**src/rtl/uart_pkg.sv**
```systemverilog
// Shared UART definitions: frame state encoding, parity codes and baud divider math.
// Used by uart_tx and by the receive side.
package uart_pkg;

  typedef enum logic [2:0] {
    ST_IDLE,
    ST_START,
    ST_DATA,
    ST_PARITY,
    ST_STOP
  } uart_state_e;

  localparam int PAR_NONE = 0;
  localparam int PAR_ODD  = 1;
  localparam int PAR_EVEN = 2;

  // Cycles per bit; the integer floor is intended.
  function automatic int calc_div(input int clk_freq, input int baud_rate);
    return clk_freq / baud_rate;
  endfunction

endpackage

```
**src/rtl/uart_baud_gen.sv**
```systemverilog
// Bit-period timer: emits a one-cycle bit_end tick every DIV cycles, realigned by clr
// at the start of each frame.
module uart_baud_gen
  import uart_pkg::*;
#(
  parameter int DIV = 16
) (
  input  logic clk,
  input  logic rst,
  input  logic clr,
  output logic bit_end
);

  localparam int CW = (DIV > 1) ? $clog2(DIV) : 1;

  logic [CW-1:0] cnt;

  assign bit_end = (cnt == CW'(DIV - 1));

  // NOTE: registers are written with non-blocking assignments so every flop samples
  // the values that existed before the clock edge, independent of statement order.
  always_ff @(posedge clk) begin
    if (rst || clr || bit_end) begin
      cnt <= '0;
    end else begin
      cnt <= cnt + CW'(1);
    end
  end

endmodule

```
**src/rtl/uart_tx.sv**
```systemverilog
// UART transmitter draining a byte FIFO: start bit, LSB-first data, optional parity,
// 1 or 2 stop bits, one pop strobe per frame.
module uart_tx
  import uart_pkg::*;
#(
  parameter int CLK_FREQ  = 50_000_000,
  parameter int BAUD_RATE = 115200,
  parameter int DATA_BITS = 8,
  parameter int PARITY    = 0,
  parameter int STOP_BITS = 1
) (
  input  logic       clk,
  input  logic       rst,
  input  logic       fifo_empty,
  input  logic [7:0] fifo_data,
  output logic       fifo_rd_en,
  output logic       tx,
  output logic       busy,
  output logic       frame_done
);

  localparam int DIV = calc_div(CLK_FREQ, BAUD_RATE);

  uart_state_e          state, state_d;
  logic [DATA_BITS-1:0] shreg, shreg_d;
  logic [2:0]           bit_idx, bit_idx_d;
  logic                 stop_idx, stop_idx_d;
  logic                 par_bit, par_bit_d;
  logic                 tx_d, rd_en_d, done_d;
  logic                 start_frame, bit_end;

  assign start_frame = (state == ST_IDLE) && !fifo_empty;
  assign busy        = (state != ST_IDLE);

  uart_baud_gen #(.DIV(DIV)) u_baud (
    .clk     (clk),
    .rst     (rst),
    .clr     (start_frame),
    .bit_end (bit_end)
  );

  always_ff @(posedge clk) begin
    if (rst) begin
      state      <= ST_IDLE;
      shreg      <= '0;
      bit_idx    <= '0;
      stop_idx   <= 1'b0;
      par_bit    <= 1'b0;
      tx         <= 1'b1;
      fifo_rd_en <= 1'b0;
      frame_done <= 1'b0;
    end else begin
      state      <= state_d;
      shreg      <= shreg_d;
      bit_idx    <= bit_idx_d;
      stop_idx   <= stop_idx_d;
      par_bit    <= par_bit_d;
      tx         <= tx_d;
      fifo_rd_en <= rd_en_d;
      frame_done <= done_d;
    end
  end

  // NOTE: every signal written here gets a default first, so no path can leave one
  // unassigned and infer a latch.
  always_comb begin
    state_d    = state;
    shreg_d    = shreg;
    bit_idx_d  = bit_idx;
    stop_idx_d = stop_idx;
    par_bit_d  = par_bit;
    tx_d       = tx;
    rd_en_d    = 1'b0;
    done_d     = 1'b0;

    unique case (state)
      ST_IDLE: begin
        tx_d = 1'b1;
        if (!fifo_empty) begin
          shreg_d   = fifo_data[DATA_BITS-1:0];
          // Parity is fixed at capture time since the shift register drains the data.
          par_bit_d = (^fifo_data[DATA_BITS-1:0]) ^ (PARITY == PAR_ODD);
          rd_en_d   = 1'b1;
          tx_d      = 1'b0;
          state_d   = ST_START;
        end
      end
      ST_START: begin
        if (bit_end) begin
          tx_d      = shreg[0];
          bit_idx_d = '0;
          state_d   = ST_DATA;
        end
      end
      ST_DATA: begin
        if (bit_end) begin
          if (bit_idx == 3'(DATA_BITS - 1)) begin
            if (PARITY != PAR_NONE) begin
              tx_d    = par_bit;
              state_d = ST_PARITY;
            end else begin
              tx_d       = 1'b1;
              stop_idx_d = 1'b0;
              state_d    = ST_STOP;
            end
          end else begin
            shreg_d   = shreg >> 1;
            tx_d      = shreg[1];
            bit_idx_d = bit_idx + 3'd1;
          end
        end
      end
      ST_PARITY: begin
        if (bit_end) begin
          tx_d       = 1'b1;
          stop_idx_d = 1'b0;
          state_d    = ST_STOP;
        end
      end
      ST_STOP: begin
        if (bit_end) begin
          if (stop_idx == 1'(STOP_BITS - 1)) begin
            done_d  = 1'b1;
            state_d = ST_IDLE;
          end else begin
            stop_idx_d = 1'b1;
          end
        end
      end
      default: state_d = ST_IDLE;
    endcase
  end

endmodule

```
**config.mk**
```make
export PLATFORM = asap7
export DESIGN_NAME = uart_tx
export DESIGN_NICKNAME = d
export VERILOG_FILES = /design/src/rtl/uart_pkg.sv /design/src/rtl/uart_baud_gen.sv /design/src/rtl/uart_tx.sv
export SDC_FILE = /design/constraint.sdc
export NUM_CORES = 1
export LEC_CHECK = 0
export BUFFER_PORTS_ARGS = -buffer_cell BUFx4_ASAP7_75t_R
export CELL_PAD_IN_SITES_DETAIL_PLACEMENT = 0
export CELL_PAD_IN_SITES_GLOBAL_PLACEMENT = 2
export CORE_ASPECT_RATIO = 1.75
export CORE_MARGIN = 1.5
export CORE_UTILIZATION = 31
export CORNER = BC
export CTS_BUF_LIST = BUFx4_ASAP7_75t_R
export DETAILED_ROUTE_END_ITERATION = 8
export PLACE_DENSITY_LB_ADDON = 0.08
export RECOVER_POWER = 50
export SLEW_MARGIN = 20
export SYNTH_ARGS = -nofsm -noshare
export SYNTH_HDL_FRONTEND = slang
export SYNTH_SLANG_ARGS = --single-unit
export TNS_END_PERCENT = 30
```
**constraint.sdc**
```tcl
# times in ps, capacitances in fF
create_clock -name clk -period 210 [get_ports clk]
set_input_delay 10.5 -clock clk [delete_from_list [all_inputs] [get_ports clk]]
set_output_delay 10.5 -clock clk [all_outputs]
set_load 5 [all_outputs]
```
* After elaboration in Yosys (flattened, before gate mapping)
Cells that the tools add are included.
** Word-level totals
- Bits in registers :: 27
- Output and inout port bits :: 4
- Logic and storage cells :: 74
** Operators by class
- Add/sub/neg operators :: 2
- Equal/unequal tests :: 14
- Mux-type cells :: 30
- Bitwise logic cells :: 3
- Reductions and logical operators :: 17
** Operators by type and width (count)
- two-way mux 3 bit :: 10
- two-way mux 8 bit :: 3
- case mux 8 bit (2 select lines) :: 1
- case mux 3 bit (5 select lines) :: 1
- two-way mux 1 bit :: 12
- AND reduction 4 bit :: 3
- adder 9 x 1 -> 9 bit, second input constant :: 1
- equality test 9 bit, second input constant :: 1
- != test 2 x 1 -> 1 bit, second input constant :: 4
- != test 2 bit, second input constant :: 4
- AND reduction 7 bit :: 1
- equality test 3 x 2 -> 1 bit, second input constant :: 2
- equality test 3 bit, second input constant :: 2
- case mux 3 bit (2 select lines) :: 1
- nonzero test 3 bit :: 2
- AND reduction 5 bit :: 1
- case mux 1 bit (4 select lines) :: 1
- nonzero test 2 bit :: 2
- nonzero test 4 bit :: 1
- adder 3 x 1 -> 3 bit, second input constant :: 1
- equality test 3 x 1 -> 1 bit, second input constant :: 1
- zero test 3 bit :: 1
- NOT 1 bit :: 3
- case mux 1 bit (3 select lines) :: 1
- 5 further kinds :: 6

* Logic depth before layout (Yosys ltp)
Gate-level depths: netlist of the first run.
- Depth after elaboration :: 4
- Mapped depth :: 7

* Cells and area by module
A second synthesis of the first run with hierarchy kept.
** Second synthesis, totals
- Cells, all modules :: 161
- Area, all modules :: 21.228 um^2
** By module, submodules not included
- uart_tx :: times used 1, cells an instance 110, area an instance 14.026 um^2, seq. area each 4.957 um^2
- uart_baud_gen :: times used 1, cells an instance 51, area an instance 7.203 um^2, seq. area each 2.624 um^2

* Worst setup path after synthesis of the first run
Ideal clock, no wire load.
- Kind :: register to register
- Start point :: reg u_baud.cnt[0]
- End point :: reg u_baud.cnt[8]
- Library setup time :: 15.1 ps
- Arrival :: 176.6 ps
- Required time :: 194.9 ps
- Slack :: 18.4 ps
- Cell stages (with the launch flop) :: 6
- Buffers on the path :: 0
- Period minus slack after synthesis :: 191.6 ps
- Cell sequence :: DFFHQNx1 -> OR4x1 -> OR4x1 -> OR2x2 -> XOR2x2 -> AND2x2
** Between the ends
- Cells in the longest elaborated chain, start to end :: 2
- Elaborated cells on any way between the ends :: 3
- Those cells by class :: 1 x add/sub; 1 x eq/ne; 1 x reduce/logical
** Ends and longest elaborated chain
- start, declared :: RTL line uart_baud_gen.sv:16 : logic [CW-1:0] cnt;
- start signal, assigned :: RTL line uart_baud_gen.sv:26 : cnt <= cnt + CW'(1);
- branches (longest 2 deep; another with adder 9 x 1 -> 9 bit)
Several ways; the timed one is not identified.
A chain may end at the register's enable or synchronous reset.

* Worst setup path after layout of the first run
- Start point :: reg u_baud.cnt[4]
- End point :: reg bit_idx[2]
** Between the ends
- Cells in the longest elaborated chain, start to end :: 3
- Elaborated cells on any way between the ends :: 4
- Those cells by class :: 3 x eq/ne; 1 x reduce/logical
** Ends and longest elaborated chain
- equality test 9 bit * :: RTL line uart_baud_gen.sv:18 : assign bit_end = (cnt == CW'(DIV - 1));
- != test 2 x 1 -> 1 bit (no line)
- AND reduction 4 bit (no line) *
- end signal, assigned :: RTL line uart_tx.sv:55 : bit_idx <= bit_idx_d;
- end, declared :: RTL line uart_tx.sv:26 : logic [2:0] bit_idx, bit_idx_d;
Every way passes the cells marked *; elsewhere a longest branch is shown, timed or not.

==> reports/metrics.cfg, run 1 <==
[setup_path]
timing_worst_setup_path_type=register to register
crit_fanout=6
max_stage_delay_ps=48
end_kind=register
crit_path_start_kind=register
cp_cell_sequence=INVx1, AND5x1, OA211x2, AND5x1, AO221x2
rrSetupSlack_ps=18
crit_arrival_ps=227
cp_slowest_cell=DFFHQNx1
crit_required_ps=245
crit_top_cell=AND5x1

[clock_tree]
clk_pin_slew_ps=22
cts_hold_buf=3
cts_tree=built
post_cts_resized=0
cts_buffer_depth=2
numCtsBuffers=3
clk_latency_ps=41
htree_levels=1
cts_setup_buffers=0
root_buffer=BUFx4
clkSinkCount=26

[global_routing]
grt_start_max_net_pins=15
grt_pass1_wl_um=678
track_usage_pct=4.134
grt_pass1_vias=1396
grt-ovfl-total=0

[logic_synthesis]
yosys.area.top_type=DFFHQNx1
yosysSeqAreaShare_pct=36.78
syn_inst=156
synth_top_area_share_pct=36.78
ys_warn_count=1
postSynth.asyncResetShare_pct=0
synth-seq-cells=26
ys_types=28
synth.most_common_cell=DFFHQNx1
synthTopCellsByCount=26 x DFFHQNx1, 15 x NAND2x1, 12 x AND4x1, 12 x OR3x1, 11 x INVx1
synthTopCellsByArea=DFFHQNx1 37%, NAND2x1 6.4%, AND4x1 5.9%
syn_area_sq_um=20.62
synth_area_per_cell_sq_um=0.1322
syn_nets=167
synth_flop_cell=DFFHQNx1

[floorplan]
dieArea_sq_um=126.3
dieWidth_um=9.164
row_count=39
die_h_um=13.79
start_util_pct=32.09
core_area_sq_um=64.25
num_io_pins=15

[placement]
gp_congestion=0.5083
hpwl_um=326.5
portBuffers=14
dp_slack_ps=20.74
place_inst=249

[routing]
m3_length_um=239
m2_length_um=150
post-route-drc-count=0
drt_iter0_markers=16
vias=1400
wirelength_um=418
viasPerCell=5.469
wl_m4_um=16
dr.pass1.iters=2
ant_nets=0
post_drt_wl_per_cell_um=1.633

[final_layout]
nNetsFinal=190
area_growth_pct=18.95
diodes=0
layout.cells.non_filler=256
drive_above_1_share_pct=30.90

[timing]
timing.final.ws_setup_ps=18.30
grt_setup_unrepaired=false
max_slew_margin_pct=83.33
tightest_slew_ps=53.35
fmax_mhz=5217
hold_viol=0
finalSetupTns_ps=0
fin_worst_skew_ps=2.747
post-route-period-util_pct=91.28
drv_slew=0
worst_hold_slack_ps=0.5097
fin_crit_ps=191.7
setup_viol=0

[power_and_ir_drop]
ir_drop_v=0.004544
p_leak_nw=14.67
powerDensity_nw_per_um2=23880

[run_status]
status=finished, final reports clean

[worst_hold_path]
hp-class=input pin to register

[job]
maxCapViolations=0

## area by class of cell
cell class	instances	area (sq um)
Multi-Input combinational cell	109	11.27
Timing Repair Buffer	26	2.435
Clock inverter	1	0.05832
Inverter	13	0.5978
Fill cell	346	39.73
Sequential cell	26	7.582
Clock buffer	3	0.3062
Tap cell	78	2.274
## flip-flops by register name, summed over array words and instances, names as in the netlist
name / cells
tx: 1
u_baud.cnt: 9
shreg: 8
state: 3
fifo_rd_en: 1
frame_done: 1
bit_idx: 3
## worst max-delay path: cells and delay by family, from the launching register on
| kind | cells | cell delay (ps) |
|---|---|---|
| flip-flops | 1 | 48 |
| AND/OR/NAND/NOR | 2 | 73 |
| AO/OA/AOI/OAI | 2 | 50 |
| buffers and inverters | 1 | 14 |
## per-layer routing
layer | global-route usage, % | share of wire (%)
M2 | 7.692 | 36
M3 | 9.750 | 57
M4 | 0.9488 | 3.8
M5 | 1.359 | 2.9
M6 | 0 | 0
M7 | 0 | 0
## cells by family (layout without fill, tap and decap cells)
family,Yosys count,count (layout),share of synthesized area [%]
xor+xnor,4,4,3.112
simple gates,77,77,36.42
compound gates,28,28,16.55
flops,26,26,36.78
buf+inv,21,43,7.143
## final timing paths
path | end | depth (start not counted) | startpoint
max | bit_idx[2] | 5 | u_baud.cnt[4]
max reg2reg | bit_idx[2] | 5 | u_baud.cnt[4]
min reg2reg | shreg[0] | 1 | shreg[0]
min | shreg[3] | 3 | rst
## power by group
part	total, mW	switching, mW	internal (mW)	leakage (nW)
Clock	0.0956	0.0593	0.0363	0.261
Sequential	0.258	0.0241	0.233	4.21
Combinational	0.233	0.127	0.105	10.2
Total	0.586	0.211	0.375	14.7
## metrics by stage
stage / utilization, % / total power, mW / area [sq um]
after floorplan: - / 0.4657 / 20.62
after global placement: 37.71 / 0.5001 / 24.23
after detailed placement: 37.71 / 0.5021 / 24.23
after CTS: 38.62 / 0.5957 / 24.82
after global routing: 38.17 / 0.6070 / 24.52
final: 38.17 / 0.5856 / 24.52
## layout by cell type (no fill, tap or decap)
cell type   n
AND5x1      3
OA211x2     2
DFFHQNx1   26
INVx1      11
BUFx3       9
OR4x1       2
INVx2       3
BUFx2       3
AND2x4      1
OA21x2      3
XNOR2x2     2
NAND2x2     2
XOR2x2      2
OR3x1      12
OAI21x1     3
AND3x2      1
NAND2x1    15
AND3x1     11
AND2x2      7
AO21x1      9
AOI211x1    7
OR2x2       2
NOR2x1      9
AOI21x1     3
AO221x2     1
AND4x1     12
BUFx4      17
Power figures use the tool's default switching activity.
==> run 2, diff against run 1 <==
Settings changed: CORE_UTILIZATION 31 to 40.
==> run 2 against run 1 <==
  * Final cell count down 3.9%
  * Sequential share of layout area up 0.37 points
  * Flip-flop and latch count unchanged
  * Register-to-register slack worse by 2 ps
  * Die area down 17%
  * Combinational power down 2%
  * Power down 0.75%
  * First-iteration DRC count up 88%
  * Clock power down 0.6%
  * Worst setup slack worse by 2.2 ps
==> reports/metrics.cfg, run 2 (same netlist as run 1, synthesis figures left out) <==
[setup_path]
crit_top_cell=AND5x1  ; unchanged
end_kind=register  ; unchanged
crit_required_ps=245  ; about the same
cp_num_cells=5  ; unchanged
crit_fanout=6  ; unchanged
cp.buffers_inverters=1  ; unchanged
reg2reg_from=u_baud.cnt[4]  ; unchanged
rrSetupSlack_ps=16  ; was 18 ps
cp-startpoint=u_baud.cnt[4]  ; unchanged
cp_slowest_cell=DFFHQNx1  ; unchanged
crit_path_start_kind=register  ; unchanged
cp_cell_sequence=INVx1, AND5x1, OA211x2, AND5x1, AO221x2  ; unchanged
crit_family=simple AND/OR/NAND/NOR gates  ; unchanged
max_stage_delay_ps=48  ; about the same
reg2reg_depth=5  ; unchanged
crit_arrival_ps=228  ; was 227 ps
timing_worst_setup_path_type=register to register  ; unchanged

[clock_tree]
htree_levels=1  ; unchanged
clkSinkCount=26  ; unchanged
numCtsBuffers=3  ; unchanged
cts_tree=built  ; unchanged
root_buffer=BUFx4  ; unchanged
clk_latency_ps=41  ; about the same
cts_buffer_depth=2  ; unchanged
clk_pin_slew_ps=21  ; was 22 ps

[worst_hold_path]
min-delay-start=rst  ; unchanged
hold_depth=3  ; unchanged
hp-class=input pin to register  ; unchanged

[final_layout]
drive_above_1_share_pct=30.90  ; unchanged
layout_common_cells=26 x DFFHQNx1, 17 x BUFx4, 15 x NAND2x1, 12 x OR3x1, 12 x AND4x1  ; unchanged
largest_register_ffs=9  ; unchanged
nNetsFinal=190  ; unchanged
multi_input_area_sq_um=11.27  ; unchanged
largest-register=u_baud.cnt  ; unchanged
final_util_pct=48.88  ; was 38.17%
n_fill_cell=274  ; was 346
reg_top3=u_baud.cnt (9), shreg (8)  ; unchanged
diodes=0  ; unchanged
final_common_cell=DFFHQNx1  ; unchanged
ff_latch_area_sq_um=7.582  ; unchanged
area_growth_pct=17.54  ; was 18.95%

[global_routing]
grt_pass1_wl_um=637  ; was 678 um
grt_util_m4_pct=1.080  ; was 0.9488%
busiest_layer=M3  ; unchanged
grt_start_max_net_pins=15  ; unchanged
m3_usage_pct=10.60  ; was 9.750%
globalRoutem2Util_pct=9.539  ; was 7.692%
grt-ovfl-total=0  ; unchanged
grt_pass1_vias=1438  ; was 1396
track_usage_pct=4.686  ; was 4.134%

[timing]
grt_setup_unrepaired=false  ; unchanged
tightest_slew_ps=52.24  ; was 53.35 ps
fin_worst_skew_ps=3.217  ; was 2.747 ps
hold_viol=0  ; unchanged
max_slew_margin_pct=83.67  ; was 83.33%
drv_slew=0  ; unchanged
setup_viol=0  ; unchanged
fmax_mhz=5156  ; was 5217 MHz
fin_crit_ps=193.9  ; was 191.7 ps
post-route-period-util_pct=92.35  ; was 91.28%
finalSetupTns_ps=0  ; unchanged

[power_and_ir_drop]
powerDensity_nw_per_um2=23990  ; was 23880 nW/um^2
ir_drop_v=0.008721  ; was 0.004544 V
p_leak_nw=14.69  ; was 14.67 nW

[placement]
hpwl_um=293.3  ; was 326.5 um
portBuffers=14  ; unchanged
gp_congestion=0.5281  ; was 0.5083

[floorplan]
dieArea_sq_um=105.3  ; was 126.3 sq um
start_util_pct=41.59  ; was 32.09%
core_area_sq_um=49.57  ; was 64.25 sq um
dieWidth_um=8.426  ; was 9.164 um
num_io_pins=15  ; unchanged
die_h_um=12.50  ; was 13.79 um
row_count=34  ; was 39

[routing]
ant_nets=0  ; unchanged
dr.pass1.iters=2  ; unchanged
drt_iter0_markers=30  ; was 16
wirelength_um=384  ; was 418 um
post-route-drc-count=0  ; unchanged
post_drt_wl_per_cell_um=1.561  ; was 1.633 um
vias=1407  ; was 1400
viasPerCell=5.720  ; was 5.469

[run_status]
status=finished, final reports clean  ; unchanged

[job]
maxCapViolations=0  ; unchanged

-- run 2: worst paths after layout --
kind	end
worst min register to register	shreg[0]
worst max-delay path	bit_idx[2]
worst min-delay path	shreg[5]
worst max register to register	bit_idx[2]
-- run 2: area by class of cell --
cell class	count	share of cell area (%)
clock buffer	3	1.264
clock inverter	1	0.2407
inverter	13	2.467
multi-input combinational	109	46.51
sequential	26	31.29
tap	68	8.183
timing repair buffer	26	10.05
-- run 2: worst reg2reg max path, stage delays in order, from the launching register on --
cell	delay [ps]
DFFHQNx1	48
INVx1	15
AND5x1	42
OA211x2	34
AND5x1	32
AO221x2	17
-- run 2: what timing repair did --
action	in CTS	in global routing
hold buffers	3	0
resized for setup	0	0
endpoints found under the hold margin	9	0
setup buffers	0	0
-- run 2: through the flow --
| step | instance area, sq um | power [mW] | cells | worst slack (ps) | hold slack (ps) |
|---|---|---|---|---|---|
| after floorplan | 20.62 | 0.4657 | 156 | 18.35 | 21.31 |
| after CTS | 24.52 | 0.5889 | 246 | 23.41 | 1.437 |
| after detailed placement | 23.94 | 0.4974 | 239 | 20.39 | 34.91 |
| after global placement | 23.94 | 0.4972 | 239 | 22.87 | 35.06 |
| final | 24.23 | 0.5812 | 246 | 16.06 | 0.4286 |
| after global routing | 24.23 | 0.6007 | 246 | 11.50 | 1.360 |
-- run 2: layer usage --
metal | share of wire [%] | vias up | routed length, um
M2 | 38 | 754 | 146
M5 | 2.6 | 0 | 10
M3 | 54 | 51 | 206
M1 | - | 590 | -
M7 | 0 | - | 0
M4 | 5.2 | 12 | 20
M6 | 0 | 0 | 0
-- run 2: where the power goes --
group	switching [mW]	internal (mW)
combinational	0.125	0.104
clock	0.0588	0.0363
sequential	0.0239	0.233
total	0.207	0.374
==> run 3, diff against run 2 <==
Settings changed: CORE_UTILIZATION 40 to 43.
Clock period 210 ps to 235 ps, I/O delays scaled along.
==> run 3 against run 2 <==
  * Wire length increased by 0.52%
  * First-iteration DRC count fell by 17%
  * Hold slack gained 2.7 ps
  * Final cell count is 3.7% lower
  * Largest power group unchanged
  * Die area is 4.9% lower
  * Clock skew grew 0.96 ps
  * Worst setup slack better by 7.3 ps
  * Global-route usage up 0.11 points
  * Sequential share of layout area rose by 0.89 points
  * Core utilization up 2.1 points
==> reports/metrics.cfg, run 3 (same netlist as run 1, synthesis figures left out) <==
[run_status]
status=finished, final reports clean  ; unchanged

[power_and_ir_drop]
p_leak_nw=13.73  ; was 14.69 nW
pwr-share-comb_pct=37.8  ; was 39.4%
p_int_uw=330.1  ; was 374.0 uW
clock_power_share_pct=16.9  ; was 16.4%
switching_share_pct=36.07  ; was 35.65%
powerDensity_nw_per_um2=21920  ; was 23990 nW/um^2
p_sw_uw=186.3  ; was 207.2 uW
ir_drop_v=0.008155  ; was 0.008721 V
pwr-share-seq_pct=45.3  ; was 44.3%

[final_layout]
nNetsFinal=183  ; was 190
reg_top3=u_baud.cnt (9), shreg (8)  ; unchanged
diodes=0  ; unchanged
largest-register=u_baud.cnt  ; unchanged
area_growth_pct=14.29  ; was 17.54%
layout_common_cells=26 x DFFHQNx1, 17 x BUFx4, 15 x NAND2x1  ; was 26 x DFFHQNx1, 17 x BUFx4, 15 x NAND2x1, 12 x OR3x1, 12 x AND4x1
drive_above_1_share_pct=27.49  ; was 30.90%
final_common_cell=DFFHQNx1  ; unchanged
largest_register_ffs=9  ; unchanged

[floorplan]
die_h_um=12.16  ; was 12.50 um
row_count=33  ; was 34
num_io_pins=15  ; unchanged
core_area_sq_um=46.19  ; was 49.57 sq um
dieWidth_um=8.234  ; was 8.426 um
start_util_pct=44.63  ; was 41.59%
dieArea_sq_um=100.1  ; was 105.3 sq um

[setup_path]
max_stage_delay_ps=63  ; was 48 ps
cp_cell_sequence=INVx1, AND3x2, OA211x2, AND5x1, AO221x2  ; was INVx1, AND5x1, OA211x2, AND5x1, AO221x2
timing_worst_setup_path_type=register to register  ; unchanged
cp.buffers_inverters=1  ; unchanged
crit_arrival_ps=246  ; was 228 ps
end_kind=register  ; unchanged
crit_required_ps=270  ; was 245 ps
crit_path_start_kind=register  ; unchanged
crit_fanout=11  ; was 6
crit_family=flip-flops  ; was simple AND/OR/NAND/NOR gates
cp_slowest_cell=DFFHQNx1  ; unchanged

[timing]
tightest_slew_ps=61.15  ; was 52.24 ps
drv_slew=0  ; unchanged
hold_viol=0  ; unchanged
setup_viol=0  ; unchanged
fmax_mhz=4724  ; was 5156 MHz
fin_crit_ps=211.7  ; was 193.9 ps
post-route-period-util_pct=90.07  ; was 92.35%
fin_worst_skew_ps=4.176  ; was 3.217 ps
finalSetupTns_ps=0  ; unchanged
max_slew_margin_pct=80.89  ; was 83.67%
grt_setup_unrepaired=false  ; unchanged
timing.final.ws_setup_ps=23.33  ; was 16.06 ps

[routing]
drt_iter0_markers=25  ; was 30
viasPerCell=5.789  ; was 5.720
ant_nets=0  ; unchanged
post_drt_wl_per_cell_um=1.629  ; was 1.561 um
post-route-drc-count=0  ; unchanged
wirelength_um=386  ; was 384 um
dr.pass1.iters=2  ; unchanged
vias=1372  ; was 1407

[placement]
dp_slack_ps=32.82  ; was 20.39 ps
portBuffers=14  ; unchanged
hpwl_um=304.7  ; was 293.3 um
gp_congestion=0.5270  ; was 0.5281

[global_routing]
grt_pass1_wl_um=638  ; was 637 um
grt-ovfl-total=0  ; unchanged
track_usage_pct=4.797  ; was 4.686%
grt_start_max_net_pins=16  ; was 15
grt_pass1_vias=1460  ; was 1438

[clock_tree]
post_cts_resized=0  ; unchanged
htree_levels=1  ; unchanged
clk_latency_ps=43  ; was 41 ps
clk_pin_slew_ps=25  ; was 21 ps
cts_buffer_depth=2  ; unchanged
cts_tree=built  ; unchanged
root_buffer=BUFx4  ; unchanged
numCtsBuffers=3  ; unchanged
cts_hold_buf=3  ; unchanged
clkSinkCount=26  ; unchanged
cts_setup_buffers=0  ; unchanged

[job]
maxCapViolations=0  ; unchanged

[worst_hold_path]
hp-class=input pin to register  ; unchanged

[run 3: cell count changes in the layout (fill, tap and decap cells not counted)]
cell / before / now
INVx1: 11 / 12
INVx2: 3 / 1
INVx3: 0 / 1
BUFx3: 9 / 2
[run 3: through the flow]
| step | area, sq um | power (mW) | util, % | hold slack, ps | instances |
|---|---|---|---|---|---|
| 4_1_cts | 23.87 | 0.5237 | 51.67 | 2.118 | 237 |
| 6_report | 23.56 | 0.5164 | 51.01 | 3.087 | 237 |
| 3_3_place_gp | 23.27 | 0.4385 | 50.38 | 36.43 | 230 |
| 3_5_place_dp | 23.27 | 0.4398 | 50.38 | 36.03 | 230 |
| 2_1_floorplan | 20.62 | 0.4162 | - | 22.56 | 156 |
| 5_1_grt | 23.56 | 0.5316 | 51.01 | 3.294 | 237 |
[run 3: path summary, 6_finish.rpt]
check | start | cells past startpoint | end | slack [ps]
worst max-delay path | state[1] | 5 | bit_idx[2] | 23
worst min-delay path | rst | 3 | shreg[5] | 3
worst max register to register | state[1] | 5 | bit_idx[2] | 23
worst min register to register | shreg[4] | 1 | shreg[4] | 41
[run 3: area by class of cell]
class                      count  area [sq um]
fill                         260         22.63
multi-input combinational    109         11.27
sequential                    26         7.582
tap                           66         1.925
timing repair buffer          19         1.823
inverter                      13        0.5832
clock buffer                   3        0.3062
clock inverter                 1       0.07290
[run 3: power by group through the flow]
| stage | registers (mW) | clock network (mW) | logic (mW) |
|---|---|---|---|
| 6_report | 0.234 | 0.0874 | 0.195 |
| 5_1_grt | 0.236 | 0.0912 | 0.204 |
| 4_1_cts | 0.235 | 0.0886 | 0.200 |
| 3_5_place_dp | 0.242 | 0 | 0.198 |
| 3_3_place_gp | 0.242 | 0 | 0.197 |
| 2_1_floorplan | 0.233 | 0 | 0.183 |
[run 3: worst reg2reg max path, stage by stage (launching register included)]
cell and delay, ps:
DFFHQNx1 63, INVx1 33, AND3x2 30, OA211x2 29
AND5x1 32, AO221x2 17
[run 3: layer usage]
metal	wire, um	GRT usage, %
M5	11	1.484
M2	133	8.076
M6	0	0
M4	12	0.9848
M3	229	12.08
M7	0	0
